==> src/rtl/serial_add_ctrl.sv <==
// rtl/serial_add_ctrl.sv - bit-serial adder sequencer, one G/P full-adder cell reused LSB first
// Optional subtract mode (port sub) is enabled by defining SERIAL_ADD_SUB_EN.
module serial_add_ctrl #(
  parameter int WIDTH = 8,
  localparam int CNT_W = $clog2(WIDTH + 1)
) (
  input  logic             clk,
  input  logic             rst,
  input  logic             in_valid,
  output logic             in_ready,
  input  logic [WIDTH-1:0] a,
  input  logic [WIDTH-1:0] b,
  input  logic             cin,
`ifdef SERIAL_ADD_SUB_EN
  input  logic             sub,
`endif
  output logic             out_valid,
  input  logic             out_ready,
  output logic [WIDTH-1:0] sum,
  output logic             cout,
  output logic             g_grp,
  output logic             p_grp,
  output logic             busy
);

  typedef enum logic [1:0] {IDLE, RUN, DONE} state_t;

  state_t           state_q, state_d;
  logic [WIDTH-1:0] a_sh, b_sh;
  logic             carry, g_acc, p_acc;
  logic [CNT_W-1:0] idx;

  logic             accept, last_bit;
  logic             g_i, p_i, carry_nx, g_acc_nx, p_acc_nx;
  logic [WIDTH-1:0] bit_mask, b_eff;
  logic             carry_eff;

`ifdef SERIAL_ADD_SUB_EN
  // a - b is a + ~b + 1, so the carry-in is forced and cin is ignored
  assign b_eff     = sub ? ~b : b;
  assign carry_eff = sub ? 1'b1 : cin;
`else
  assign b_eff     = b;
  assign carry_eff = cin;
`endif

  assign accept   = in_valid & in_ready;
  assign last_bit = (idx == CNT_W'(WIDTH - 1));
  assign g_i      = a_sh[0] & b_sh[0];
  assign p_i      = a_sh[0] ^ b_sh[0];
  assign carry_nx = g_i | (p_i & carry);
  assign g_acc_nx = g_i | (p_i & g_acc);
  assign p_acc_nx = p_acc & p_i;
  assign bit_mask = WIDTH'(1) << idx;

  always_ff @(posedge clk) begin
    if (rst) state_q <= IDLE;
    else     state_q <= state_d;
  end

  always_comb begin
    state_d   = state_q;
    in_ready  = 1'b0;
    out_valid = 1'b0;
    busy      = 1'b0;
    case (state_q)
      IDLE: begin
        in_ready = 1'b1;
        if (in_valid) state_d = RUN;
      end
      RUN: begin
        busy = 1'b1;
        if (last_bit) state_d = DONE;
      end
      DONE: begin
        busy      = 1'b1;
        out_valid = 1'b1;
        if (out_ready) state_d = IDLE;
      end
      default: state_d = IDLE;
    endcase
  end

  always_ff @(posedge clk) begin
    if (rst) begin
      a_sh  <= '0;
      b_sh  <= '0;
      carry <= 1'b0;
      g_acc <= 1'b0;
      p_acc <= 1'b0;
      idx   <= '0;
      sum   <= '0;
      cout  <= 1'b0;
      g_grp <= 1'b0;
      p_grp <= 1'b0;
    end else begin
      case (state_q)
        IDLE: begin
          if (accept) begin
            a_sh  <= a;
            b_sh  <= b_eff;
            carry <= carry_eff;
            g_acc <= 1'b0;
            p_acc <= 1'b1;
            idx   <= '0;
          end
        end
        RUN: begin
          // operands shift right so the active bit is always at position 0
          a_sh  <= a_sh >> 1;
          b_sh  <= b_sh >> 1;
          sum   <= (p_i ^ carry) ? (sum | bit_mask) : (sum & ~bit_mask);
          carry <= carry_nx;
          g_acc <= g_acc_nx;
          p_acc <= p_acc_nx;
          if (last_bit) begin
            cout  <= carry_nx;
            g_grp <= g_acc_nx;
            p_grp <= p_acc_nx;
          end else begin
            idx <= idx + CNT_W'(1);
          end
        end
        default: ;
      endcase
    end
  end

endmodule

==> config.mk <==
export PLATFORM = asap7
export DESIGN_NAME = serial_add_ctrl
export DESIGN_NICKNAME = d
export VERILOG_FILES = /design/src/rtl/serial_add_ctrl.sv
export SDC_FILE = /design/constraint.sdc
export NUM_CORES = 1
export LEC_CHECK = 0
export BUFFER_PORTS_ARGS = -buffer_cell BUFx2_ASAP7_75t_R
export CAP_MARGIN = 20
export CORE_MARGIN = 1.5
export CORE_UTILIZATION = 51
export CORNER = BC
export CTS_CLUSTER_DIAMETER = 50
export CTS_CLUSTER_SIZE = 10
export DETAILED_ROUTE_END_ITERATION = 8
export GPL_ROUTABILITY_DRIVEN = 0
export HOLD_SLACK_MARGIN = 12.0
export PLACE_DENSITY = 0.84
export SYNTH_ARGS = -nofsm -noshare
export SYNTH_HDL_FRONTEND = slang
export SYNTH_SLANG_ARGS = --single-unit
export TNS_END_PERCENT = 100
==> constraint.sdc <==
# times in ps, capacitances in fF
create_clock -name clk -period 183 [get_ports clk]
set_input_delay 36.6 -clock clk [delete_from_list [all_inputs] [get_ports clk]]
set_output_delay 36.6 -clock clk [all_outputs]
set_load 1 [all_outputs]
==> results.ini, run 1 <==
[route]
drc = 0
vias = 2045
m2Wirelength_um = 199
postRouteWirelength_um = 511
wl_m3_um = 224
dr.pass1.iters = 4
drt_iter0_drc = 72
routed_via_density = 6.45
drtAntennaViolNets = 0
wl_per_cell_um = 1.61
dr_wl_m4_um = 50

[global_routing]
grt_max_degree = 35
grt_pass1_vias = 1890
grt_first_pass_wirelength_um = 836
grt.total_usage = 0.0631
grt-ovfl-total = 0

[worst_setup_path]
max_stage_delay_ps = 53
end_kind = output pin
crit_path_start_kind = flip-flop
arrival_ps = 145
crit_type = flip-flop to output pin
slowest_stage = DFFHQNx2
crit_fanout = 5
required_ps = 146
crit_chain = INVx2 > AND2x4 > OR2x2 > BUFx3

[synth]
synth-async-reset-ratio = 0
synth_seq_cells = 36
synth.distinct_cells = 29
synth_top_area_frac = 0.391
synth_flop_cell = DFFHQNx1
synth_area_sq_um = 26.8
synthTopCellsByArea = DFFHQNx1 (39%), OA211x2 (13%), NAND2x1 (8.1%)
synth_commonest_cells = DFFHQNx1 (36), INVx1 (36), OA211x2 (29), NAND2x1 (25), AO21x1 (20)
yosys_warnings = 1
yosysTopAreaCell = DFFHQNx1
avgSynthCellArea_sq_um = 0.121
syn-num-nets = 244
syn-instance-count = 222
seq_area_frac_synth = 0.391

[cells_and_area]
area_growth_pct = 19.0
final_cells = 317
num_antenna_cells = 0
stdcell_area_sq_um = 31.9
drive_above_1_share = 0.419
nNetsFinal = 287

[sta]
slew_headroom = 0.839
holdWs_ps = 16.8
period_minus_slack_ps = 181
setup_violations = 0
rsz0062_at_grt = true
timing_hold_violations_final = 0
skew_ps = 2.62
timing.fmax_mhz = 5520
fin_crit_sh = 0.990
tightest_slew_ps = 51.7
slew_viol_final = 0

[place]
postPlaceCellArea_sq_um = 30.7
dp_cells = 304
dp_hpwl_um = 354
io_buffers = 34

[clocking]
insertion_delay_ps = 37
cts_inserted_buffers = 5
cts.reportedPaths.clkPinSlew_ps = 23
cts-root-buf = BUFx2
tritoncts = done
clockBufferDepth = 2
htree_levels = 2
cts_sinks = 36

[die]
die_height_um = 10.3
die_area_sq_um = 105
start_util = 0.528
ioPinCount = 35
rows = 26
die_w_um = 10.3
core_sq_um = 50.8

[outcome]
status = complete, no violations

[flow_run]
maxCapViolations = 0

[power_and_ir_drop]
power_density_nw_per_um2 = 19100
irDropWorstVdd_uv = 4150
power_leakage_nw = 20.9

[min_path]
min_path_type = input port to flip-flop

## metrics by stage
stage | total power [mW] | worst slack [ps] | TNS [ps] | utilization
floorplan | 0.433 | -20.1 | -78.5 | -
global route | 0.626 | -2.64 | -4.38 | 0.629
finish | 0.611 | 1.86 | 0 | 0.629
global placement | 0.458 | 4.82 | 0 | 0.604
CTS | 0.613 | 0.127 | 0 | 0.627
detailed placement | 0.458 | 5.67 | 0 | 0.604
## logic make-up (layout without fill, tap and decap cells)
group | count (synthesis) | count (layout) | share of synthesized area
AOI/OAI and AO/OA | 57 | 57 | 0.225
xor gates and xnor gates | 1 | 1 | 0.00598
adders and majority gates | 2 | 2 | 0.0125
buffers and inverters | 54 | 97 | 0.114
DFF | 36 | 36 | 0.391
and+or+nand+nor | 72 | 72 | 0.251
## cell usage in the layout, fill, tap and decap left out, drive strengths merged
cell type / count
DFFHQN: 36
OR3: 4
AOI21: 2
BUF: 60
OA211: 29
INV: 37
NOR2: 1
AND2: 7
AND4: 5
MAJ: 1
AND5: 2
XNOR2: 1
OR5: 5
AND3: 19
AO21: 20
OR4: 1
OA21: 3
OAI21: 1
FA: 1
AO32: 1
OAI22: 1
OR2: 3
NAND2: 25
## sequential cells by signal (all words and copies together) (netlist names)
| name | count |
|---|---|
| idx | 4 |
| g_acc | 1 |
| p_acc | 1 |
| cout | 1 |
| g_grp | 1 |
| state_q | 2 |
| b_sh | 8 |
| a_sh | 8 |
| p_grp | 1 |
| sum | 8 |
| carry | 1 |
## metal layers
metal / share of wire / track usage / vias to the layer above
M1: - / - / 840
M2: 0.39 / 0.143 / 1042
M3: 0.44 / 0.112 / 135
M4: 0.098 / 0.0182 / 28
M5: 0.070 / 0.0373 / 0
M6: 0 / 0 / 0
M7: 0 / 0 / -
## power by group
group | total, mW | switching, mW | internal [mW] | leakage (nW)
Sequential | 0.325 | 0.0110 | 0.314 | 5.89
Clock | 0.159 | 0.0959 | 0.0631 | 0.391
Combinational | 0.127 | 0.0608 | 0.0662 | 14.6
## worst max-delay path, delay by kind of cell (launching register included)
kind          cells  cell delay (ps)
buf+inv           2               23
flops             1               53
simple gates      2               31
## final cells by class
class                      instances  area (sq um)
sequential                        36          10.5
multi-input combinational        132          13.4
timing repair buffer              53          4.26
fill                             268          18.9
inverter                          37          1.66
clock buffer                       7         0.598
tap                               52          1.52
## path summary, 6_finish.rpt
check / start / endpoint / slack, ps / cells past startpoint
setup / recovery: state_q[1] / busy / 2 / 4
hold / removal: rst / p_acc / 17 / 3
setup reg to reg: state_q[0] / a_sh[7] / 7 / 6
hold reg to reg: p_acc / p_acc / 48 / 2
## repair_timing
item | in CTS | in global routing
setup buffers | 4 | 1
resized for setup | 5 | 1
setup endpoints to repair | 2 | 3
hold endpoints to repair | 2 | 0
hold buffers | 1 | 0
pin swaps | 1 | 2
Power figures use the tool's default switching activity.
==> run 2: changes to the inputs <==
--- a/config.mk
+++ b/config.mk
@@ -7,15 +7,18 @@
 export LEC_CHECK = 0
 export BUFFER_PORTS_ARGS = -buffer_cell BUFx2_ASAP7_75t_R
 export CAP_MARGIN = 20
+export CELL_PAD_IN_SITES_DETAIL_PLACEMENT = 0
+export CELL_PAD_IN_SITES_GLOBAL_PLACEMENT = 1
 export CORE_MARGIN = 1.5
-export CORE_UTILIZATION = 51
+export CORE_UTILIZATION = 39
 export CORNER = BC
 export CTS_CLUSTER_DIAMETER = 50
 export CTS_CLUSTER_SIZE = 10
 export DETAILED_ROUTE_END_ITERATION = 8
 export GPL_ROUTABILITY_DRIVEN = 0
 export HOLD_SLACK_MARGIN = 12.0
-export PLACE_DENSITY = 0.84
+export PLACE_DENSITY = 0.83
+export SETUP_SLACK_MARGIN = 5.0
 export SYNTH_ARGS = -nofsm -noshare
 export SYNTH_HDL_FRONTEND = slang
 export SYNTH_SLANG_ARGS = --single-unit
==> run 2 against run 1 <==
Compared with the run above:
- register-to-register slack about the same
- utilization down 14 points
- hold slack worse by 1.9 ps
- wire length up 3.7%
- combinational power up 4%
- sequential cell count unchanged
- global-route usage down 1.2 points
- cell count up 5.0%
- sequential power about the same
- count of clock-buffer cells in the layout unchanged
- fmax down 0.83%
- setup slack worse by 1.5 ps
- critical endpoint unchanged
==> results.ini, run 2 (synthesized netlist as in run 1, its figures left out) <==
[worst_setup_path]
max_stage_delay_ps = 47
slowest_stage = DFFHQNx1
crit_chain = BUFx3 > AND2x4 > OR2x2 > BUFx3
required_ps = 146
cpMostUsedCell = BUFx3
arrival_ps = 146
crit_type = flip-flop to output pin
crit_fanout = 3
reg2reg_depth = 5
crit_end = busy
reg2reg_from = a_sh[0]
rr_endpoint = sum[6]
rrSetupSlack_ps = 8
end_kind = output pin
worstSetupStartpoint = state_q[0]
crit_path_start_kind = flip-flop

[cells_and_area]
nNetsFinal = 295
final_util = 0.493
drive_above_1_share = 0.436
reg_top3 = a_sh x8, b_sh x8, sum x8
num_antenna_cells = 0
stdcell_area_sq_um = 33.0
area_growth_pct = 23.0
final_common_cell = BUFx2
final_cell_mix = BUFx2 (40), INVx1 (35), DFFHQNx1 (35)

[place]
postPlaceCellArea_sq_um = 31.2
dp_hpwl_um = 377
dp_slack_ps = 4.46
io_buffers = 34

[route]
routed_via_density = 6.21
postRouteWirelength_um = 530
vias = 2069
drt_iter0_drc = 60
wl_per_cell_um = 1.59
drtAntennaViolNets = 0
dr.pass1.iters = 3
drc = 0

[sta]
timing_hold_violations_final = 0
fin_tns_setup_ps = 0
slew_headroom = 0.858
fin_crit_sh = 0.998
skew_ps = 2.73
slew_viol_final = 0
period_minus_slack_ps = 183
tightest_slew_ps = 45.5
setup_slack_ps = 0.342
rsz0062_at_grt = true
setup_violations = 0
timing.fmax_mhz = 5470

[die]
start_util = 0.401
rows = 30
ioPinCount = 35
die_w_um = 11.3
die_area_sq_um = 128
core_sq_um = 66.9
die_height_um = 11.3

[clocking]
clockBufferDepth = 2
cts_sinks = 36
cts_inserted_buffers = 5
cts.reportedPaths.clkPinSlew_ps = 24
cts-root-buf = BUFx2
tritoncts = done
insertion_delay_ps = 38
htree_levels = 2

[global_routing]
grt.total_usage = 0.0516
grt-ovfl-total = 0
grt_max_degree = 30
grt_pass1_vias = 1878
grt_first_pass_wirelength_um = 843

[outcome]
status = complete, no violations

[min_path]
min_path_type = input port to flip-flop
hold_path_startpoint = out_ready

[power_and_ir_drop]
p_sw_uw = 170
power_leakage_nw = 22.0
power.share.sequential = 0.512
p_int_uw = 465
clkPwrFrac = 0.281
power_density_nw_per_um2 = 19200
p_comb_frac = 0.208
switching_share = 0.268
irDropWorstVdd_uv = 3670

[flow_run]
maxCapViolations = 0

-- run 2: cell types whose count changed in the layout (fill, tap and decap cells not counted) --
cell    before  now
BUFx6f       2    3
BUFx4f       2    0
BUFx3       17   24
BUFx2       39   40
BUFx12       0    1
-- run 2: cell type report --
class,instances,area [sq um]
fillers,354,33.9
inverters,37,1.66
well taps,60,1.75
flip-flops and latches,36,10.5
multi-input cells,132,13.4
repair buffers,61,5.02
clock buffers,7,0.671
-- run 2: routing by layer --
| metal | track usage | routed length, um | vias to the layer above |
|---|---|---|---|
| M1 | - | - | 856 |
| M2 | 0.126 | 237 | 1079 |
| M3 | 0.0874 | 227 | 112 |
| M4 | 0.0202 | 39 | 22 |
| M5 | 0.0203 | 25 | 0 |
| M6 | 0 | 0 | 0 |
| M7 | 0 | 0 | - |
-- run 2: power by group through the flow --
| stage | clock network, mW | registers [mW] | logic [mW] |
|---|---|---|---|
| 6_report | 0.178 | 0.325 | 0.132 |
| 2_1_floorplan | 0 | 0.337 | 0.0963 |
| 4_1_cts | 0.180 | 0.325 | 0.130 |
| 3_5_place_dp | 0 | 0.336 | 0.125 |
| 5_1_grt | 0.187 | 0.326 | 0.138 |
| 3_3_place_gp | 0 | 0.336 | 0.125 |
-- run 2: what timing repair did --
item,4_1_cts,5_1_grt
setup buffers,6,3
endpoints found under the setup margin,3,6
endpoints found under the hold margin,2,0
hold buffers,1,0
resized for setup,8,0
pin swaps,2,2
-- run 2: stage by stage --
stage               total power, mW  cells  hold WS (ps)
floorplan                     0.433    222          31.3
detailed placement            0.461    316          47.1
finish                        0.635    333          14.9
global placement              0.461    316          46.5
CTS                           0.635    330          13.8
global route                  0.651    333          12.8
-- run 2: worst min path at each step --
stage          cells after the start    endpoint
2_1_floorplan                      1       p_acc
6_report                           3  state_q[1]
4_1_cts                            3  state_q[1]
3_5_place_dp                       2       p_acc
5_1_grt                            3  state_q[1]
3_3_place_gp                       2       p_acc
-- run 2: critical path: cells and delay by family (launching register included) --
family | cells | cell delay (ps)
buf+inv | 2 | 32
simple gates | 2 | 29
flops | 1 | 47
==> run 3: changes to the inputs <==
--- a/config.mk
+++ b/config.mk
@@ -17,7 +17,7 @@
 export DETAILED_ROUTE_END_ITERATION = 8
 export GPL_ROUTABILITY_DRIVEN = 0
 export HOLD_SLACK_MARGIN = 12.0
-export PLACE_DENSITY = 0.83
+export PLACE_DENSITY = 0.86
 export SETUP_SLACK_MARGIN = 5.0
 export SYNTH_ARGS = -nofsm -noshare
 export SYNTH_HDL_FRONTEND = slang
==> run 3 against run 2 <==
Compared with the run above:
- sequential power barely moved
- utilization rose by 1.1 points
- critical path depth did not move
- wire length rose by 6.6%
- global-route usage rose by 0.34 points
- non-clock buffer count rose by 5
- first-iteration DRC count fell by 1.7%
- cell count rose by 1.8%
- power fell by 1.7%
- hold slack improved by 1.3 ps
- combinational power rose by 5%
- critical path type unchanged
- largest power group unchanged
==> results.ini, run 3 (synthesized netlist as in run 1, its figures left out) <==
[worst_setup_path]
crit_end = busy
end_kind = output pin
arrival_ps = 143
rrSetupSlack_ps = 7
required_ps = 146
crit_fanout = 3
rr_endpoint = idx[0]
crit_type = flip-flop to output pin
reg2reg_from = state_q[1]
worstSetupStartpoint = state_q[1]
crit_path_start_kind = flip-flop
reg2reg_depth = 7

[route]
drt_iter0_drc = 59
routed_via_density = 6.27
vias = 2126
wl_per_cell_um = 1.67
postRouteWirelength_um = 565
drc = 0
dr.pass1.iters = 2
drtAntennaViolNets = 0

[cells_and_area]
area_growth_pct = 25.6
nNetsFinal = 300
reg_top3 = a_sh x8, b_sh x8, sum x8
final_cells = 339
final_common_cell = BUFx2
drive_above_1_share = 0.448
num_antenna_cells = 0
final_cell_mix = BUFx2 (42), DFFHQNx1 (36), INVx1 (35)

[sta]
skew_ps = 2.57
timing.fmax_mhz = 5560
rsz0062_at_grt = true
fin_tns_setup_ps = 0
timing_hold_violations_final = 0
holdWs_ps = 16.1
slew_viol_final = 0
slew_headroom = 0.830
tightest_slew_ps = 54.3
setup_violations = 0
setup_slack_ps = 3.06
fin_crit_sh = 0.983
period_minus_slack_ps = 180

[die]
rows = 30
die_area_sq_um = 128
die_w_um = 11.3
die_height_um = 11.3
ioPinCount = 35
core_sq_um = 66.9
start_util = 0.401

[outcome]
status = complete, no violations

[clocking]
cts_sinks = 36
cts.reportedPaths.clkPinSlew_ps = 23
cts_inserted_buffers = 5
htree_levels = 2
cts-root-buf = BUFx2
tritoncts = done
insertion_delay_ps = 38
clockBufferDepth = 2

[global_routing]
grt.total_usage = 0.0550
grt_max_degree = 37
grt-ovfl-total = 0
grt_pass1_vias = 2026
grt_first_pass_wirelength_um = 904

[min_path]
min_path_type = input port to flip-flop
hold_path_startpoint = rst
hold_depth = 3

[power_and_ir_drop]
totalPowerFinal_uw = 624
power_density_nw_per_um2 = 18500
irDropWorstVdd_uv = 3950
power_leakage_nw = 23.1

[flow_run]
maxCapViolations = 0

[place]
io_buffers = 34
dp_slack_ps = 2.48
dp_hpwl_um = 357
dp_cells = 312

==> run 3: changes by cell type in the layout (fill, tap and decap cells not counted), sizes merged <==
| cell | change |
|---|---|
| BUF | +6 |
==> run 3: worst max-delay path: stages (launching register included) <==
cell,delay [ps]
DFFHQNx1,46
BUFx6f,18
AND2x4,14
OR2x2,15
BUFx3,12
==> run 3: final cells by class <==
class / instances / area, sq um
Fill cell: 361 / 33.2
Multi-Input combinational cell: 132 / 13.5
Sequential cell: 36 / 10.5
Timing Repair Buffer: 66 / 5.73
Tap cell: 60 / 1.75
Inverter: 37 / 1.66
Clock buffer: 8 / 0.627
==> run 3: routing by layer <==
layer	wire length, um	up-vias	share of wire	GRT usage
M1	-	867	-	-
M2	233	1124	0.41	0.125
M3	251	115	0.44	0.0989
M4	52	20	0.092	0.0228
M5	28	0	0.050	0.0232
M6	0	0	0	0
M7	0	-	0	0
==> run 3: through the flow <==
step           cell area, sq um   util
6_report                   33.7  0.504
4_1_cts                    32.8  0.491
3_5_place_dp               30.9  0.462
2_1_floorplan              26.8      -
3_3_place_gp               30.9  0.462
5_1_grt                    33.7  0.504
==> run 3: timing repair <==
action                     4_1_cts  5_1_grt
cloned                           1        1
hold buffers                     1        1
setup buffers                   11        4
setup endpoints to repair        2       21
pin swaps                        3        4
hold endpoints to repair         2        1
resized for setup                7       10
==> run 3: how the worst min path moves through the flow <==
stage | slack (ps) | to
after detailed placement | 47 | p_acc
final | 16 | state_q[1]
after floorplan | 31 | p_acc
after CTS | 13 | state_q[1]
after global placement | 46 | p_acc
after global routing | 15 | state_q[1]
==> run 3: power breakdown <==
group / leakage (nW) / internal [mW] / switching (mW)
clock network: 0.391 / 0.0638 / 0.0972
registers: 5.85 / 0.314 / 0.0100
logic: 16.8 / 0.0737 / 0.0648
total: 23.1 / 0.452 / 0.172
